[src/rtl/hazard_scoreboard_pkg.sv]
// Shared types for the decode-stage hazard scoreboard:
// register ids, forwarding selects and in-flight slot entries.
package hazard_scoreboard_pkg;

  typedef logic       Bool;
  typedef logic       Clock;
  typedef logic [4:0] RegId;

  localparam int SCOREBOARD_DEPTH = 3;

  typedef enum logic [1:0] {
    FWD_NONE   = 2'd0,
    FWD_MEM    = 2'd1,
    FWD_WB     = 2'd2,
    FWD_RETIRE = 2'd3
  } FwdSel;

  typedef struct packed {
    Bool  valid;
    RegId rd;
    Bool  is_load;
  } ScoreEntry;

  // Slot index maps directly onto the stage the producer occupies next cycle.
  function automatic FwdSel to_fwd(Bool hit, logic [1:0] idx);
    if (!hit) return FWD_NONE;
    unique case (idx)
      2'd0:    return FWD_MEM;
      2'd1:    return FWD_WB;
      default: return FWD_RETIRE;
    endcase
  endfunction

endpackage

[src/rtl/hazard_scoreboard_match.sv]
// Compares one source register against every in-flight slot;
// reports the youngest matching slot and a load-in-EX hit.
module hazard_match
  import hazard_scoreboard_pkg::*;
#(
  parameter int DEPTH = SCOREBOARD_DEPTH
) (
  input  RegId                  src,
  input  logic                  used,
  input  ScoreEntry [DEPTH-1:0] slots,
  output logic                  hit,
  output logic [1:0]            idx,
  output logic                  load_hit
);

  logic live;
  assign live = used && (src != 5'd0);

  always_comb begin
    hit      = 1'b0;
    idx      = 2'd0;
    load_hit = 1'b0;
    for (int i = DEPTH - 1; i >= 0; i--) begin
      if (live && slots[i].valid && slots[i].rd == src) begin
        hit = 1'b1;
        idx = 2'(i);
      end
    end
    load_hit = live && slots[0].valid
             && slots[0].rd == src && slots[0].is_load;
  end

endmodule

[src/rtl/hazard_scoreboard.sv]
// Decode-stage scoreboard: load-use stall, registered
// forwarding selects and a saturating stall counter.
module hazard_scoreboard
  import hazard_scoreboard_pkg::*;
#(
  parameter int DEPTH = SCOREBOARD_DEPTH,
  parameter int CNT_W = 32
) (
  input  logic             clk,
  input  logic             rst,
  input  logic             issue_valid,
  input  logic [4:0]       rs1,
  input  logic [4:0]       rs2,
  input  logic             rs1_used,
  input  logic             rs2_used,
  input  logic [4:0]       rd,
  input  logic             reg_write,
  input  logic             is_load,
  input  logic             flush,
  output logic             stall_out,
  output logic [1:0]       fwd1_sel_out,
  output logic [1:0]       fwd2_sel_out,
  output logic [CNT_W-1:0] stall_count_out
);

  ScoreEntry [DEPTH-1:0] slots;

  logic       hit1, hit2;
  logic       ld1, ld2;
  logic [1:0] idx1, idx2;
  logic       live, hazard, issue;

  hazard_match #(.DEPTH(DEPTH)) u_m1 (
    .src      (rs1),
    .used     (rs1_used),
    .slots    (slots),
    .hit      (hit1),
    .idx      (idx1),
    .load_hit (ld1)
  );

  hazard_match #(.DEPTH(DEPTH)) u_m2 (
    .src      (rs2),
    .used     (rs2_used),
    .slots    (slots),
    .hit      (hit2),
    .idx      (idx2),
    .load_hit (ld2)
  );

  // Flush outranks the hazard so a killed instruction never stalls.
  assign live      = issue_valid && !flush;
  assign hazard    = live && (ld1 || ld2);
  assign issue     = live && !hazard;
  assign stall_out = hazard;

  always_ff @(posedge clk) begin
    if (rst) begin
      slots <= '0;
    end else begin
      slots[0] <= '{valid:   issue && reg_write && (rd != 5'd0),
                    rd:      rd,
                    is_load: is_load};
      for (int i = 1; i < DEPTH; i++)
        slots[i] <= slots[i-1];
    end
  end

  always_ff @(posedge clk) begin
    if (rst) begin
      fwd1_sel_out <= FWD_NONE;
      fwd2_sel_out <= FWD_NONE;
    end else if (issue) begin
      fwd1_sel_out <= to_fwd(hit1, idx1);
      fwd2_sel_out <= to_fwd(hit2, idx2);
    end else begin
      fwd1_sel_out <= FWD_NONE;
      fwd2_sel_out <= FWD_NONE;
    end
  end

  always_ff @(posedge clk) begin
    if (rst)
      stall_count_out <= '0;
    else if (stall_out && stall_count_out != {CNT_W{1'b1}})
      stall_count_out <= stall_count_out + 1'b1;
  end

endmodule

[config.mk]
export PLATFORM = ihp-sg13g2
export DESIGN_NAME = hazard_scoreboard
export DESIGN_NICKNAME = d
export VERILOG_FILES = /design/src/rtl/hazard_scoreboard_pkg.sv /design/src/rtl/hazard_scoreboard_match.sv /design/src/rtl/hazard_scoreboard.sv
export SDC_FILE = /design/constraint.sdc
export NUM_CORES = 1
export LEC_CHECK = 0
export ABC_CLOCK_PERIOD_IN_PS = 2200
export BUFFER_PORTS_ARGS = -buffer_cell sg13g2_buf_4
export CORE_MARGIN = 17
export CORE_UTILIZATION = 30
export DETAILED_ROUTE_END_ITERATION = 7
export PLACE_DENSITY_LB_ADDON = 0.2
export SYNTH_ARGS = -nofsm -noshare
export SYNTH_HDL_FRONTEND = slang
export SYNTH_SLANG_ARGS = --single-unit
[constraint.sdc]
create_clock -name clk -period 2.2 [get_ports clk]
set_input_delay 0.44 -clock clk [delete_from_list [all_inputs] [get_ports clk]]
set_output_delay 0.44 -clock clk [all_outputs]
set_load 0.05 [all_outputs]
==> Word level (Yosys, flattened, before mapping) <==
Index checks and enable logic that the tools add are counted.
{ "classes": {"add_sub_neg": 1, "multipliers": 0, "div_mod_pow": 0, "magnitude_cmp": 0, "eq_ne": 9, "n_shift": 0, "n_mux": 24, "n_bitwise": 1, "n_reduce_logical": 31} }
{ "ops": {"columns": ["operator", "n"], "rows": [
  ["adder 32 x 1 -> 32 bit (second input constant)", 1],
  ["inequality test 32 bit (second input constant)", 1],
  ["equality test 5 bit", 6],
  ["logical AND 1 bit", 22],
  ["two-way mux 2 bit", 10],
  ["nonzero test 5 bit", 3],
  ["two-way mux 1 bit", 12],
  ["case mux 2 bit (2 select lines)", 2],
  ["equality test 2 x 1 -> 1 bit (second input constant)", 2],
  ["zero test 2 bit", 2],
  ["zero test 1 bit", 2],
  ["OR reduction 2 bit", 1],
  ["logical OR 1 bit", 1],
  ["inverter 1 bit", 1]
]} }
{ "word_totals": {"register_bits": 55, "latchBits": 0, "ramBits": 0, "rom_bits": 0, "out_inout_bits": 37, "wordCells": 76, "memories": 0} }

==> Longest topological paths before layout <==
{ "depth": {"depth_word": 12, "ltp_mapped": 8, "depth_no_buf": 6} }

==> Hierarchy <==
A second synthesis with hierarchy kept.
{ "unflattened": {"hier_cells": 346, "area_unflattened_um2": 5731.6} }
{ "modules_own_cells": {"columns": ["module", "n_inst", "cells_each", "area_per_inst_um2"], "rows": [
  ["hazard_scoreboard", 1, 274, 4911.6],
  ["hazard_match", 2, 36, 410.0]
]} }

==> Least setup slack after synthesis <==
Ideal clock, no wire load.
{ "synth_timing": {"path_type": "input to output", "startpoint": "input port rs2[3]", "endpoint": "output port stall_out", "arrival_time_ns": 1.418, "required_ns": 1.760, "setup_slack_ns": 0.342, "stages": 7, "path_cell_list": "nor4_1 > a221oi_1 > a22oi_1 > buf_2 > or2_1 > buf_1 > inv_1"} }
{ "synth_between": {"elab_chain_len": 7, "word_cells_on_any_way": 8, "classes_between": "eq/ne (1); reduce/logical (7)"} }
{ "synth_lines": {"columns": ["element", "line_no", "text"], "rows": [
  ["start, declared", "hazard_scoreboard.sv:13", "input logic [4:0] rs2,"],
  ["nonzero test 5 bit", "hazard_scoreboard_match.sv:17", "assign live = used && (src != 5'd0);"],
  ["logical AND 1 bit", "hazard_scoreboard_match.sv:17", null],
  ["logical AND 1 bit", "hazard_scoreboard_match.sv:29", "load_hit = live && slots[0].valid"],
  ["logical AND 1 bit (*) (2 in series)", "hazard_scoreboard_match.sv:30", "&& slots[0].rd == src && slots[0].is_load;"],
  ["logical OR 1 bit (*)", "hazard_scoreboard.sv:53", "assign hazard = live && (ld1 || ld2);"],
  ["logical AND 1 bit (*)", "hazard_scoreboard.sv:53", null],
  ["end, declared", "hazard_scoreboard.sv:20", "output logic stall_out,"]
]} }
Every way passes the cells marked *; elsewhere a longest branch is shown, timed or not.

==> Final worst setup path <==
Same ends and word-level chain as after synthesis.

==> metrics.cfg <==
[placed_design]
place.port_buffers=59
place_ws_ns=0.258
dp.final_hpwl_um=8910
gp_congestion=0.495

[setup_path]
crit_arrival_ns=1.49
crit_path_start_kind=input port
worstSetupEndpointType=primary output
timing.reg2reg.setup_slack_ns=0.47
r2r_start=stall_count_out[0]
ff2ff_path_depth=6
cp.required_ns=1.76
worstPathMaxFanout=5
path_class=in2out
r2r-end=stall_count_out[30]

[synthesis]
synth-xor-area-share_pct=9.87
synth_comb_area_leader=simple AND/OR/NAND/NOR gates
netlist_area_um2=5590
ys_seq_area_share_pct=48.2
synthSimpleGateAreaFrac_pct=30.1
netlist_instances=329
yosys_warnings=1
muxShareOfSynthArea_pct=4.55
synth-compound-area-share_pct=4.06
ys.flop_type=dfrbpq_1
synth-seq-cells=55
synth_area_per_cell_um2=17.0
synth.distinct_cells=31

[sta]
finalClockSkew_ns=0.0103
period_share_pct=87.8
worst_pin_slew_ns=0.297
setup_viol=0
layout_setup_ws_ns=0.269
hold_viol=0
setup_tns_ns=0
drv_fanout=0
slew_headroom_pct=88.1
drv_slew=0
rsz0062_at_grt=false
layout_min_cycle_time_ns=1.93
hold-worst-slack_ns=0.313
max_freq_mhz=518

[floorplanning]
num_rows=35
die_w_um=170
die-area_um2=29100
core_um2=18000
io_pins=60
taps=0
die_h_um=170
initial_core_util_pct=31.1

[global_routing]
grt_pass1_vias=2663
overflow=0
grt_max_degree=9
grt_antenna_before_repair=0
grt_usage_pct=5.36
grt_pass1_wl_um=17700

[clocking]
cts.sinks=55
h-tree-depth=3
cts_inserted_buffers=9
root_buffer=buf_4
path_clk_slew_ns=0.05
hold_buffers=0
cts_setup_buffers=0
insertion_delay_ns=0.24
post_cts_resized=0
cts_buffer_depth=2
tritoncts=built

[worst_hold_path]
holdPathEnd=slots[20]
min_from=slots[13]
min_path_cells=1
hold_class=reg2reg

[pwr]
p_int_w=0.00156
combPwrFrac_pct=5.5
p_leak_nw=709
power_density_nw_per_um2=262
seq_power_share_pct=74.5
finalPower_w=0.00183
vdd_drop_max_mv=2.02
switching_power_w=0.000274
switching_share_pct=15.0
p_clk_share_pct=20.0

[detailed_routing]
drt_wl_total_um=11000
drc=0
drtIter0Drc=169
drt-wirelength-per-cell_um=24.1
drt-vias-per-instance=5.51
num_vias=2512
antenna_left=0
dr.pass1.iters=4

[outcome]
status=finished, final reports clean

[cells_and_area]
diodes=0
drive_above_1_share_pct=16.4
areaGrowthSynthToFinish_pct=25.3
fill_cells=1164
layout_common_cells=buf_4 (68), dfrbpq_1 (55), tiehi (55)
final_nets=480
final_common_cell=buf_4

[flow_run]
drv_cap=0

[cell type report]
type,instances,area [um^2],area share (%)
flip-flops and latches,55,2690,38.5
clock buffers,9,131,1.87
multi-input cells,247,2710,38.8
clock inverters,1,5.44,0.0778
inverters,12,65.3,0.933
tie cells,55,399,5.70
repair buffers,77,989,14.1
[cell families (layout without fill, tap and decap cells)]
family / Yosys count / in the layout
AND/OR/NAND/NOR: 172 / 172
multiplexers: 14 / 14
buffers and inverters: 26 / 99
AO/OA/AOI/OAI: 23 / 23
flip-flops: 55 / 55
XOR/XNOR: 38 / 38
other: 1 / 55
[routing by layer]
layer	vias to the layer above	wire (um)	global-route usage, %
Metal5	-	0	0
Metal4	0	85	0
Metal2	1096	6060	13.7
Metal1	1393	-	-
Metal3	23	4830	8.31
[worst max-delay path by stage]
stage / startpoint / to / slack [ns]
2_1_floorplan: rs2[3] / stall_out / 0.34
6_report: rs2[3] / stall_out / 0.27
3_5_place_dp: rs2[4] / stall_count_out[15] / 0.26
5_1_grt: rs2[3] / stall_out / 0.14
4_1_cts: rs2[3] / stall_out / 0.27
3_3_place_gp: rs2[4] / stall_count_out[21] / 0.28
[sequential cells by signal, indices dropped and copies added, names as in the netlist]
signal,cells
fwd1_sel_out,2
fwd2_sel_out,2
slots,19
stall_count_out,32
[cell usage after synthesis (all sizes together) (8+ instances only)]
cell | instances | area, um^2
and4 | 10 | 145
nor3 | 11 | 107
buf | 14 | 105
o21ai | 8 | 72.6
nand4 | 10 | 109
nor2 | 30 | 218
nor2b | 33 | 299
inv | 12 | 65.3
xor2 | 24 | 348
a21oi | 11 | 99.8
dfrbpq | 55 | 2690
mux2 | 14 | 254
nor4 | 22 | 272
nand3 | 13 | 118
xnor2 | 14 | 203
nand2 | 18 | 131
[power groups by stage]
stage          clock (W)  combinational, W  sequential (W)
2_1_floorplan          0         0.0000565         0.00138
3_3_place_gp           0         0.0000970         0.00139
3_5_place_dp           0         0.0000990         0.00139
4_1_cts         0.000384         0.0000992         0.00137
5_1_grt         0.000418          0.000112         0.00136
6_report        0.000367          0.000100         0.00137
[through the flow]
stage	cells	util, %	cell area (um^2)
after floorplan	383	-	5980
after global placement	446	38.2	6860
after detailed placement	446	38.2	6860
after CTS	456	38.9	7000
after global routing	456	38.9	7000
final	456	38.9	7000
[worst max-delay path, stage by stage]
cell and delay [ns]:
buf_4 0.07, nor4_1 0.20, a221oi_1 0.16, a22oi_1 0.25
or2_1 0.20, inv_1 0.05, buf_4 0.11
(Power assumes the default switching activity.)
